===== src/rtl/rx_arb_pkg.sv =====
// rx_arb_pkg
// Shared types, constants and helpers for the receiver sample arbiter.
//   arb_state_e : output sequencer states (IDLE, SEND_I, SEND_Q)
//   IQ_I / IQ_Q : encoding of the out_iq word tag
//   STAT_W      : width of the per-channel overrun counters
//   chan_w()    : width of a channel index for a given channel count
//   wrap_add()  : (a + b) mod n for operands already below n
package rx_arb_pkg;

    typedef enum logic [1:0] {
        IDLE   = 2'd0,
        SEND_I = 2'd1,
        SEND_Q = 2'd2
    } arb_state_e;

    localparam logic IQ_I = 1'b0;
    localparam logic IQ_Q = 1'b1;

    localparam int STAT_W = 8;
    localparam logic [STAT_W-1:0] STAT_MAX = 8'hFF;
    localparam logic [STAT_W-1:0] STAT_ONE = 8'h01;

    // A channel index is never narrower than one bit, even for two channels.
    function automatic int chan_w(input int n);
        if (n > 2) begin
            return $clog2(n);
        end else begin
            return 1;
        end
    endfunction

    // Both operands are below n, so one conditional subtraction suffices.
    function automatic int wrap_add(input int a, input int b, input int n);
        int s;
        s = a + b;
        if (s >= n) begin
            s = s - n;
        end else begin
            s = s;
        end
        return s;
    endfunction

endpackage


===== src/rtl/rx_rr_picker.sv =====
// rx_rr_picker
// Combinational round-robin selector: returns the first pending channel at or
// after rr_ptr, searching upward and wrapping past the top channel.
//   pending     : per-channel pending bits
//   rr_ptr      : channel with highest priority this cycle
//   grant       : selected channel (only meaningful when any_pending is high)
//   any_pending : at least one channel is pending
module rx_rr_picker
    import rx_arb_pkg::*;
#(
    parameter  int NUM_RX = 4,
    localparam int CW     = chan_w(NUM_RX)
) (
    input  logic [NUM_RX-1:0] pending,
    input  logic [CW-1:0]     rr_ptr,
    output logic [CW-1:0]     grant,
    output logic              any_pending
);

    // Scan offsets from farthest to nearest so the nearest pending channel is the last writer.
    always_comb begin
        grant       = {CW{1'b0}};
        any_pending = |pending;
        for (int i = NUM_RX - 1; i >= 0; i--) begin
            if (pending[wrap_add(int'(rr_ptr), i, NUM_RX)]) begin
                grant = CW'(wrap_add(int'(rr_ptr), i, NUM_RX));
            end else begin
                grant = grant;
            end
        end
    end

endmodule


===== src/rtl/rx_sample_arbiter.sv =====
// rx_sample_arbiter
// Captures I/Q samples from NUM_RX receiver chains into per-channel holding
// registers and serialises them round-robin as I-then-Q words on a
// valid/ready stream. A sample overwritten before it was granted sets a
// sticky per-channel overrun flag.
// Optional feature macro: RX_ARB_STATS_EN adds 8-bit saturating overrun
// counters per channel; without it overrun_count is tied to zero.
// Ports:
//   clock, rst          : single clock domain, asynchronous active-high reset
//   rx_strobe           : per-channel one-cycle sample strobe
//   rx_data_I/rx_data_Q : packed samples, channel k at [k*DATA_WIDTH +: DATA_WIDTH]
//   out_valid/out_ready : output handshake
//   out_data/out_chan/out_iq : word, its channel, and I(0)/Q(1) tag
//   overrun, overrun_clr : sticky overrun flags and their clear
//   overrun_count        : per-channel saturating overrun counts
module rx_sample_arbiter
    import rx_arb_pkg::*;
#(
    parameter  int NUM_RX     = 4,
    parameter  int DATA_WIDTH = 24,
    localparam int CW         = chan_w(NUM_RX)
) (
    input  logic                         clock,
    input  logic                         rst,
    input  logic [NUM_RX-1:0]            rx_strobe,
    input  logic [NUM_RX*DATA_WIDTH-1:0] rx_data_I,
    input  logic [NUM_RX*DATA_WIDTH-1:0] rx_data_Q,
    output logic                         out_valid,
    input  logic                         out_ready,
    output logic [DATA_WIDTH-1:0]        out_data,
    output logic [CW-1:0]                out_chan,
    output logic                         out_iq,
    output logic [NUM_RX-1:0]            overrun,
    input  logic                         overrun_clr,
    output logic [NUM_RX*STAT_W-1:0]     overrun_count
);

    logic [DATA_WIDTH-1:0] hold_i_r [NUM_RX];
    logic [DATA_WIDTH-1:0] hold_q_r [NUM_RX];
    logic [NUM_RX-1:0]     pending_r;
    logic [CW-1:0]         rr_ptr_r;
    logic [DATA_WIDTH-1:0] out_q_r;
    arb_state_e            state_r;
    arb_state_e            state_s;

    logic [CW-1:0]         pick_ptr_s;
    logic [CW-1:0]         chan_inc_s;
    logic [CW-1:0]         grant_s;
    logic                  any_pending_s;
    logic                  grant_fire_s;
    logic [NUM_RX-1:0]     granted_s;
    logic [NUM_RX-1:0]     overrun_evt_s;

    rx_rr_picker #(
        .NUM_RX (NUM_RX)
    ) u_picker (
        .pending     (pending_r),
        .rr_ptr      (pick_ptr_s),
        .grant       (grant_s),
        .any_pending (any_pending_s)
    );

    // Channel after the one currently on the output, wrapping at NUM_RX.
    always_comb begin
        if (out_chan == CW'(NUM_RX - 1)) begin
            chan_inc_s = {CW{1'b0}};
        end else begin
            chan_inc_s = out_chan + CW'(1);
        end
    end

    // Back-to-back grant out of SEND_Q must already see the advanced pointer.
    always_comb begin
        if (state_r == SEND_Q) begin
            pick_ptr_s = chan_inc_s;
        end else begin
            pick_ptr_s = rr_ptr_r;
        end
    end

    // Sequencer next-state and grant decision.
    always_comb begin
        state_s      = state_r;
        grant_fire_s = 1'b0;
        case (state_r)
            IDLE: begin
                if (any_pending_s) begin
                    state_s      = SEND_I;
                    grant_fire_s = 1'b1;
                end else begin
                    state_s = IDLE;
                end
            end
            SEND_I: begin
                if (out_ready) begin
                    state_s = SEND_Q;
                end else begin
                    state_s = SEND_I;
                end
            end
            SEND_Q: begin
                if (out_ready && any_pending_s) begin
                    state_s      = SEND_I;
                    grant_fire_s = 1'b1;
                end else if (out_ready) begin
                    state_s = IDLE;
                end else begin
                    state_s = SEND_Q;
                end
            end
            default: begin
                state_s = IDLE;
            end
        endcase
    end

    // A strobe on a channel being granted this cycle is a refill, not an overrun.
    always_comb begin
        granted_s     = {NUM_RX{1'b0}};
        overrun_evt_s = {NUM_RX{1'b0}};
        for (int k = 0; k < NUM_RX; k++) begin
            granted_s[k]     = grant_fire_s && (grant_s == CW'(k));
            overrun_evt_s[k] = rx_strobe[k] && pending_r[k] && !granted_s[k];
        end
    end

    // Sequencer state register.
    always_ff @(posedge clock or posedge rst) begin
        if (rst) begin
            state_r <= IDLE;
        end else begin
            state_r <= state_s;
        end
    end

    // Round-robin pointer advances past a channel once its Q word is taken.
    always_ff @(posedge clock or posedge rst) begin
        if (rst) begin
            rr_ptr_r <= {CW{1'b0}};
        end else if ((state_r == SEND_Q) && out_ready) begin
            rr_ptr_r <= chan_inc_s;
        end
    end

    // Holding registers, pending bits and sticky overrun flags.
    always_ff @(posedge clock or posedge rst) begin
        if (rst) begin
            pending_r <= {NUM_RX{1'b0}};
            overrun   <= {NUM_RX{1'b0}};
            for (int k = 0; k < NUM_RX; k++) begin
                hold_i_r[k] <= {DATA_WIDTH{1'b0}};
                hold_q_r[k] <= {DATA_WIDTH{1'b0}};
            end
        end else begin
            for (int k = 0; k < NUM_RX; k++) begin
                if (rx_strobe[k]) begin
                    pending_r[k] <= 1'b1;
                    hold_i_r[k]  <= rx_data_I[k*DATA_WIDTH +: DATA_WIDTH];
                    hold_q_r[k]  <= rx_data_Q[k*DATA_WIDTH +: DATA_WIDTH];
                end else if (granted_s[k]) begin
                    pending_r[k] <= 1'b0;
                end
                if (overrun_evt_s[k]) begin
                    overrun[k] <= 1'b1;
                end else if (overrun_clr) begin
                    overrun[k] <= 1'b0;
                end
            end
        end
    end

    // Output word registers; the Q word is parked in out_q_r until I is taken.
    always_ff @(posedge clock or posedge rst) begin
        if (rst) begin
            out_valid <= 1'b0;
            out_iq    <= IQ_I;
            out_chan  <= {CW{1'b0}};
            out_data  <= {DATA_WIDTH{1'b0}};
            out_q_r   <= {DATA_WIDTH{1'b0}};
        end else begin
            out_valid <= (state_s != IDLE);
            out_iq    <= (state_s == SEND_Q) ? IQ_Q : IQ_I;
            if (grant_fire_s) begin
                out_chan <= grant_s;
                out_data <= hold_i_r[grant_s];
                out_q_r  <= hold_q_r[grant_s];
            end else if ((state_r == SEND_I) && out_ready) begin
                out_data <= out_q_r;
            end
        end
    end

`ifdef RX_ARB_STATS_EN
    logic [STAT_W-1:0] ovr_cnt_r [NUM_RX];

    // Saturating overrun counters; an event coinciding with a clear counts as one.
    always_ff @(posedge clock or posedge rst) begin
        if (rst) begin
            for (int k = 0; k < NUM_RX; k++) begin
                ovr_cnt_r[k] <= {STAT_W{1'b0}};
            end
        end else begin
            for (int k = 0; k < NUM_RX; k++) begin
                if (overrun_evt_s[k] && overrun_clr) begin
                    ovr_cnt_r[k] <= STAT_ONE;
                end else if (overrun_evt_s[k] && (ovr_cnt_r[k] != STAT_MAX)) begin
                    ovr_cnt_r[k] <= ovr_cnt_r[k] + STAT_ONE;
                end else if (overrun_clr) begin
                    ovr_cnt_r[k] <= {STAT_W{1'b0}};
                end
            end
        end
    end

    for (genvar g = 0; g < NUM_RX; g++) begin : g_cnt_pack
        assign overrun_count[g*STAT_W +: STAT_W] = ovr_cnt_r[g];
    end
`else
    assign overrun_count = {(NUM_RX*STAT_W){1'b0}};
`endif

endmodule


===== config.mk =====
export PLATFORM = asap7
export DESIGN_NAME = rx_sample_arbiter
export DESIGN_NICKNAME = d
export VERILOG_FILES = /design/src/rtl/rx_arb_pkg.sv /design/src/rtl/rx_rr_picker.sv /design/src/rtl/rx_sample_arbiter.sv
export SDC_FILE = /design/constraint.sdc
export NUM_CORES = 1
export LEC_CHECK = 0
export BUFFER_PORTS_ARGS = -buffer_cell BUFx2_ASAP7_75t_R
export CAP_MARGIN = 20
export CORE_MARGIN = 0.75
export CORE_UTILIZATION = 40
export CORNER = BC
export DETAILED_ROUTE_END_ITERATION = 8
export GPL_TIMING_DRIVEN = 0
export PLACE_DENSITY = 0.61
export SLEW_MARGIN = 10
export SYNTH_ARGS = -nofsm -noshare
export SYNTH_HDL_FRONTEND = slang
export SYNTH_SLANG_ARGS = --single-unit

===== constraint.sdc =====
# times in ps, capacitances in fF
create_clock -name clock -period 1420 [get_ports clock]
set_clock_uncertainty 20 [all_clocks]
set_input_delay 142 -clock clock [delete_from_list [all_inputs] [get_ports clock]]
set_output_delay 142 -clock clock [all_outputs]
set_load 2 [all_outputs]

### After elaboration in Yosys (flattened, before gate mapping)

Cells that the tools add are included.

* register bits: 256
* input port bits: 200
* output and inout bits: 64
* word-level logic and storage cells: 132

* add/sub/neg operators: 8
* order comparisons: 9
* eq/ne operators: 7
* muxes and demuxes: 52
* bitwise gates (word level): 1
* reductions and logical operators: 32

Operators by type and width (count)
* two-way mux 24 bit: 6
* less-than comparator 32 x 4 -> 1 bit (second input constant): 4
* two-way mux 32 bit: 4
* binary-select mux 24 bit (select 2 bit): 2
* greater-or-equal comparator 32 x 4 -> 1 bit (second input constant): 3
* subtractor 32 x 4 -> 32 bit (second input constant): 3
* two-way mux 1 bit: 25
* nonzero test 2 bit: 10
* two-way mux 2 bit: 9
* logical AND 1 bit: 15
* equality test 2 bit (second input constant): 5
* binary-select mux 1 bit (select 2 bit): 4
* adder 2 x 2 -> 3 bit (second input constant): 2
* case mux 2 bit (3 select lines): 1
* equality test 2 x 1 -> 1 bit (second input constant): 2
* logical NOT 1 bit: 4
* logical NOT 2 bit: 2
* OR reduction 4 bit: 1
* subtractor 2 x 3 -> 4 bit (second input constant): 1
* adder 2 x 1 -> 3 bit (second input constant): 1
* greater-or-equal comparator 2 x 3 -> 1 bit (second input constant): 1
* greater-or-equal comparator 3 bit (second input constant): 1
* NOT 2 -> 3 bit: 1
* adder 2 x 1 -> 2 bit (second input constant): 1
* case mux 1 bit (2 select lines): 1

### Logic depth before layout (Yosys ltp)

Gate-level depths: netlist of the first run.

* depth after elaboration: 18
* mapped depth: 11
* gate-level depth less buffers: 6

### By module

A second synthesis of the first run with hierarchy kept.

* cell total of the unflattened synthesis: 1320
* area total of the unflattened synthesis: 192.164 µm²

Modules (own cells, without submodules)
* rx_sample_arbiter: times used 1, cells an instance 1306, area an instance 190.896 µm², seq. area each 96.665 µm²
* rx_rr_picker: times used 1, cells an instance 14, area an instance 1.268 µm², seq. area each 0.000 µm²

### Least setup slack after synthesis of the first run

OpenSTA, ideal clock, no wires.

* path type: input -> register
* from: in out_ready
* to: reg out_data[0]
* setup time: 6.1 ps
* arrival: 284.8 ps
* required time: 1393.9 ps
* slack: 1109.1 ps
* stages on the path: 7
* buffers on the path: 2
* cell sequence: BUFx2 > AND2x2 > OA21x2 > NOR2x1 > BUFx2 > AO21x1 > OA33x2

* longest elaborated chain between the ends: 4
* elaborated cells between the ends (all ways): 6
* classes of those cells: 3 x mux; 3 x reduce/logical

RTL lines
* start: declaration: RTL line rx_sample_arbiter.sv:29 `input logic out_ready,`
* logical AND 1 bit: RTL line rx_sample_arbiter.sv:102 `if (out_ready && any_pending_s) begin`
* two-way mux 1 bit: RTL line rx_sample_arbiter.sv:102
* case mux 1 bit (2 select lines): RTL line rx_sample_arbiter.sv:85 `case (state_r)`
* two-way mux 24 bit or nonzero test 2 bit (tied branches)
* end signal: assignment: RTL line rx_sample_arbiter.sv:178 `out_data <= {DATA_WIDTH{1'b0}};`
* end signal: assignment: RTL line rx_sample_arbiter.sv:185 `out_data <= hold_i_r[grant_s];`
* end signal: assignment: RTL line rx_sample_arbiter.sv:188 `out_data <= out_q_r;`
* end: declaration: RTL line rx_sample_arbiter.sv:30 `output logic [DATA_WIDTH-1:0] out_data,`

Parallel ways exist; a longest one is shown, timed or not.
A chain may end at the register's enable or synchronous reset.

### Worst setup path after layout of the first run

* from: reg out_iq
* to: out out_iq

RTL lines
* start: declaration: RTL line rx_sample_arbiter.sv:32 `output logic out_iq,`
* start signal: assignment: RTL line rx_sample_arbiter.sv:182 `out_iq <= (state_s == SEND_Q) ? IQ_Q : IQ_I;`

No word-level cell between the ends.

==> results of run 1 <==
-- report_power, final --
part           internal (uW)  switching [uW]  leakage (uW)  total, uW
Combinational            304             366        0.0834        671
Clock                    123            99.0       0.00630        222
Sequential               313            27.9        0.0310        341
Total                    740             493         0.121       1230
-- registers in the layout, summed over array words and instances (netlist names) --
| signal | flops |
|---|---|
| out_chan | 2 |
| out_q_r | 24 |
| hold_i_r | 96 |
| out_valid | 1 |
| pending_r | 4 |
| out_data | 24 |
| rr_ptr_r | 2 |
| out_iq | 1 |
| hold_q_r | 96 |
| state_r | 1 |
| overrun | 4 |
-- routing by layer --
| metal | vias up | wire length (um) | part of all wire, % |
|---|---|---|---|
| M7 | - | 0 | 0 |
| M6 | 0 | 0 | 0 |
| M5 | 0 | 175 | 3.1 |
| M4 | 188 | 573 | 10 |
| M3 | 1002 | 2760 | 49 |
| M2 | 8767 | 2070 | 37 |
| M1 | 5488 | - | - |
-- worst register-to-register path: cells and delay by family (launching register included) --
family / cells / stage delay [ps]
AND/OR/NAND/NOR: 2 / 55
AO/OA/AOI/OAI: 3 / 76
flip-flops: 1 / 53
buffers and inverters: 4 / 89
-- Yosys cell counts (all sizes together) --
cell type / count
DFFASRHQN: 255
NAND2: 200
OA21: 198
INV: 165
BUF: 161
AND4: 102
AOI21: 53
OR4: 52
AO31: 49
AO21: 33
AO222: 24
OA33: 24
AND2: 7
OR2: 6
OA211: 4
OR3: 4
AND5: 3
AO22: 3
OA31: 3
OAI21: 3
AND3: 2
AO32: 2
NOR2: 2
OR5: 2
AO211: 1
TIEHI: 1
TIELO: 1
XNOR2: 1
XOR2: 1
-- layout make-up --
type	instances	area, um2	share of cell area, %
Sequential cell	255	96.7	39.3
Multi-Input combinational cell	779	86.9	35.3
Timing Repair Buffer	235	18.4	7.47
Buffer	161	12.8	5.21
Tie cell	287	12.6	5.10
Inverter	165	7.32	2.98
Clock buffer	23	6.18	2.51
Tap cell	166	4.84	1.97
Clock inverter	4	0.306	0.124
-- through the flow --
stage / util [%] / area, um2 / hold slack [ps] / worst slack (ps) / cells
2_1_floorplan: - / 216 / 24.8 / 773 / 1647
3_3_place_gp: 47.1 / 238 / 26.0 / 604 / 2043
3_5_place_dp: 47.5 / 239 / 26.2 / 1086 / 2048
4_1_cts: 48.7 / 246 / 26.3 / 1084 / 2075
5_1_grt: 48.7 / 246 / 27.9 / 1080 / 2075
6_report: 48.7 / 246 / 26.1 / 1086 / 2075
-- worst paths after layout --
| path | start | to | slack [ps] | cells after the start |
|---|---|---|---|---|
| setup reg to reg | pending_r[0] | out_q_r[1] | 1111 | 9 |
| hold / removal | hold_q_r[60] | hold_q_r[60] | 26 | 2 |
| min in group asynchronous | rst | hold_i_r[85] | 66 | 2 |
| max in group asynchronous | rst | hold_q_r[7] | 1153 | 5 |
| hold reg to reg | hold_q_r[60] | hold_q_r[60] | 26 | 2 |
| setup / recovery | out_iq | out_iq | 1086 | 4 |
-- cell families (layout without fill, tap and decap cells) --
logic type | Yosys count | after routing | share of synthesized area (%)
flops | 255 | 255 | 47.4
other cells | 2 | 287 | 0.0429
simple gates | 380 | 380 | 17.6
xor+xnor | 2 | 2 | 0.157
buf+inv | 326 | 588 | 9.87
compound gates | 397 | 397 | 24.9
-- layout by cell type, fill, tap and decap left out, drive strengths merged, types with 4 or more instances in the layout --
| cell type | netlist | layout |
|---|---|---|
| AO21 | 33 | 33 |
| AND2 | 7 | 7 |
| TIELO | 1 | 32 |
| AO222 | 24 | 24 |
| AOI21 | 53 | 53 |
| DFFASRHQN | 255 | 255 |
| OA21 | 198 | 198 |
| NAND2 | 200 | 200 |
| OR3 | 4 | 4 |
| OA33 | 24 | 24 |
| INV | 165 | 169 |
| OR4 | 52 | 52 |
| AND4 | 102 | 102 |
| OA211 | 4 | 4 |
| BUF | 161 | 419 |
| OR2 | 6 | 6 |
| AO31 | 49 | 49 |
| TIEHI | 1 | 255 |
==> flow_summary.json, run 1 <==
{
  "initialDrtViolationCount": 337,
  "dr.pass1.iters": 4,
  "numClockSinks": 255,
  "syn-cell-area_um2": 204,
  "cap_violations": 0,
  "num_antenna_cells": 0,
  "groute.layer.m2.usage_pct": 26.5,
  "yosysTopAreaCell": "DFFASRHQNx1",
  "grt_pass1_vias": 14100,
  "holdBufCountCts": 0,
  "cp_slowest_cell": "DFFASRHQNx1",
  "arrival_ps": 172,
  "power_uw": 1230,
  "finalCriticalPeriod_ps": 334,
  "area_growth_pct": 20.7,
  "dieArea_um2": 579,
  "vias_per_cell": 7.44,
  "port_buffers": 230,
  "drive_gt1_share_pct": 39.1,
  "cpPeakStageDelay_ps": 39,
  "grt_usage_pct": 11.4,
  "clockBufferDepth": 3,
  "finalSetupViolCount": 0,
  "hold_class": "reg -> reg",
  "ys_warn_count": 1,
  "peakVddDrop_v": 0.00144,
  "die_y_um": 24.1,
  "rows": 83,
  "cts_resized": 0,
  "dpl.hpwl_mm": 4.47,
  "overflow": 0,
  "initial_core_util_pct": 40.4,
  "fmax_ghz": 3.00,
  "drc": 0,
  "syn_inst": 1362,
  "grt_use_m3_pct": 24.0,
  "setup_tns_ps": 0,
  "vias": 15400,
  "ys_top_cells_by_area": "DFFASRHQNx1, OA21x2, NAND2x1",
  "h-tree-depth": 1,
  "maxSlewHeadroom_pct": 64.2,
  "grt_max_degree": 54,
  "p_leak_uw": 0.121,
  "grt_util_m4_pct": 2.86,
  "fin_nets": 2100,
  "crit_path_end_kind": "output port",
  "avgSynthCellArea_um2": 0.150,
  "worstSetupStartpointType": "flip-flop",
  "cts_made_buffers": 16,
  "fp.dieW_um": 24.1,
  "cp_cell_sequence": "BUFx3 -> INVx3 -> BUFx6f -> BUFx2",
  "core_area_um2": 505,
  "hold_viol": 0,
  "cts_tree": "done",
  "grt_pass1_wl_mm": 8.23,
  "status": "finished clean",
  "critPathBufInv": 4,
  "crit_fanout": 10,
  "drv_slew": 0,
  "ys_ff_latch": 255,
  "fillCellCount": 2665,
  "insertion_delay_ps": 66,
  "yosysTopAreaCellShare_pct": 47.4,
  "cts_setup_buffers": 0,
  "ant_nets": 0,
  "p_per_area_nw_per_um2": 5010,
  "finalWirelength_mm": 5.58,
  "ys_seq_area_share_pct": 47.4,
  "finalCritPeriodShare_pct": 23.5,
  "ys_types": 37,
  "path_clk_slew_ps": 14,
  "cts-root-buf": "BUFx8",
  "wl_per_cell_um": 2.69,
  "grt_busiest_layer": "M2",
  "tightest_slew_ps": 115,
  "gp_congestion": 0.607,
  "boundaryPins": 264,
  "cpLargestDelayFamily": "buffers and inverters",
  "rsz0062_at_grt": "no",
  "crit_required_ps": 1258,
  "criticalPathCategory": "reg -> out"
}
Note: power is estimated with default switching activity, not from simulation.
==> run 2, diff against run 1 <==
Clock period 1420 ps to 320 ps, I/O delays scaled along.
==> run 2 against run 1 <==
Effect of this change:
- global-route usage increased by 0.63 points
- register-to-register slack got worse by 1100 ps
- routed wire length up 14%
- flip-flop and latch count is the same
- first-iteration DRC count fell by 17%
- power rose to 4.6 times the previous value
- sequential share of layout area shrank 7.4 points
- utilization up 11 points
- critical path depth increased by 5
- via count is 23% higher
- non-clock buffer count is 794 higher
- worst hold slack lost 24 ps
==> flow_summary.json, run 2 (synthesis gave the netlist of run 1 again) <==
{
  "cp_slowest_cell": "DFFASRHQNx1",
  "stdcell_area_um2": 303,
  "insertion_delay_ps": 68,
  "hold_class": "in -> reg",
  "cpLargestDelayFamily": "buffers and inverters",
  "numClockSinks": 255,
  "grt_max_degree": 78,
  "cap_violations": 0,
  "finalWirelength_mm": 6.34,
  "rrSetupSlack_ps": 9,
  "criticalPathCategory": "reg -> reg",
  "num_antenna_cells": 0,
  "die_y_um": 24.1,
  "dr_wl_m3_mm": 3.35,
  "initialDrtViolationCount": 280,
  "regArea_um2": 96.7,
  "min_path_cells": 5,
  "arrival_ps": 339,
  "crit_start": "pending_r[0]",
  "power.internal_uw": 3430,
  "dr.pass1.iters": 4,
  "crit_fanout": 10,
  "power_uw": 5690,
  "peakVddDrop_v": 0.00668,
  "initial_core_util_pct": 40.4,
  "drv_slew": 0,
  "vias_per_cell": 6.63,
  "clkPwrFrac_pct": 16.4,
  "fp.dieW_um": 24.1,
  "grt_usage_pct": 12.1,
  "min_to": "rr_ptr_r[1]",
  "fillCellCount": 2620,
  "cpMostUsedCell": "BUFx3",
  "top_regs": "hold_i_r: 96 flops, hold_q_r: 96 flops",
  "port_buffers": 230,
  "core_area_um2": 505,
  "reg2reg_to": "out_q_r[6]",
  "area_growth_pct": 48.7,
  "wl_per_cell_um": 2.21,
  "wl_m2_mm": 2.20,
  "dpl.hpwl_mm": 4.44,
  "finalCritPeriodShare_pct": 97.1,
  "holdCritStartpoint": "out_ready",
  "path_clk_slew_ps": 19,
  "ant_nets": 0,
  "cts-root-buf": "BUFx8",
  "gp_congestion": 0.599,
  "drc": 0,
  "hold_viol": 0,
  "combPwrFrac_pct": 56.9,
  "rsz0062_at_grt": "no",
  "m4_length_um": 621,
  "grt_pass1_wl_mm": 8.81,
  "p_per_area_nw_per_um2": 18800,
  "finalCriticalPeriod_ps": 311,
  "layout_commonest_cell": "BUFx2",
  "overflow": 0,
  "crit_path_end_kind": "flip-flop",
  "cts_resized": 0,
  "worstSetupStartpointType": "flip-flop",
  "p_sw_uw": 2270,
  "vias": 19000,
  "mostFrequentLayoutCells": "BUFx2, DFFASRHQNx1, TIEHIx1",
  "critPathBufInv": 4,
  "boundaryPins": 264,
  "finalSetupViolCount": 0,
  "h-tree-depth": 1,
  "grt_pass1_vias": 16200,
  "status": "finished clean",
  "multiInputGateArea_um2": 86.9,
  "rows": 83,
  "clockBufferDepth": 3,
  "fmax_ghz": 3.22,
  "holdBufCountCts": 416,
  "placed_cell_area_um2": 239,
  "crit_required_ps": 348,
  "reg2reg_depth": 9,
  "cts_tree": "done",
  "tightest_slew_ps": 209,
  "dieArea_um2": 579,
  "swShare_pct": 39.8,
  "pwr-share-seq_pct": 26.6,
  "p_leak_uw": 0.155,
  "rr_startpoint": "pending_r[0]",
  "cp_cell_sequence": "INVx1 -> OA211x2 -> AOI21x1 -> BUFx3 -> AND4x1 -> BUFx3 -> AND2x2 -> BUFx3 -> AO222x2",
  "drive_gt1_share_pct": 57.0,
  "cts_setup_buffers": 0,
  "cts_made_buffers": 16,
  "cpPeakStageDelay_ps": 54,
  "maxSlewHeadroom_pct": 34.5,
  "fin_nets": 2894
}
[run 2: worst reg2reg max path: cells and delay by family (launching register included)]
| family | cells | stage delay (ps) |
|---|---|---|
| buffers and inverters | 4 | 90 |
| AOI/OAI and AO/OA | 3 | 74 |
| and+or+nand+nor | 2 | 56 |
| DFF | 1 | 54 |
[run 2: layout make-up]
type	instances	share of cell area, %
multi-input combinational	779	28.7
tie	287	4.14
inverter	165	2.43
buffer	161	4.23
tap	166	1.60
clock inverter	5	0.140
timing repair buffer	1029	25.0
sequential	255	31.9
clock buffer	22	1.84
[run 2: worst max path at each step]
stage	endpoint	slack, ps	depth (start not counted)
global placement	hold_q_r[12]	-80	2
floorplan	hold_i_r[0]	30	1
detailed placement	out_q_r[5]	23	8
global route	out_q_r[6]	6	9
finish	out_q_r[6]	9	9
CTS	out_q_r[4]	17	9
[run 2: power by group through the flow]
| stage | registers, uW | logic (uW) | clock network [uW] |
|---|---|---|---|
| floorplan | 1530 | 2420 | 0 |
| global placement | 1550 | 2930 | 0 |
| detailed placement | 1540 | 2950 | 0 |
| CTS | 1520 | 3100 | 940 |
| global route | 1530 | 3350 | 974 |
| finish | 1520 | 3240 | 936 |
[run 2: routing by layer]
layer  vias to the layer above  global-route usage [%]
M5                           2                    1.67
M2                       10500                    28.3
M7                           -                       0
M4                         202                    2.16
M1                        7076                       -
M6                           0                       0
M3                        1269                    26.2
[run 2: through the flow]
step                      hold slack, ps  utilization [%]  setup slack (ps)  TNS [ps]  cells
after floorplan                     13.3                -              29.6         0   1647
after global placement              26.1             47.1             -79.7    -15038   2043
after detailed placement            21.7             47.3              22.5         0   2046
after CTS                          -40.8             54.5              16.5         0   2489
after global routing               0.597             60.0              5.91         0   2869
final                               2.41             60.0              9.24         0   2869
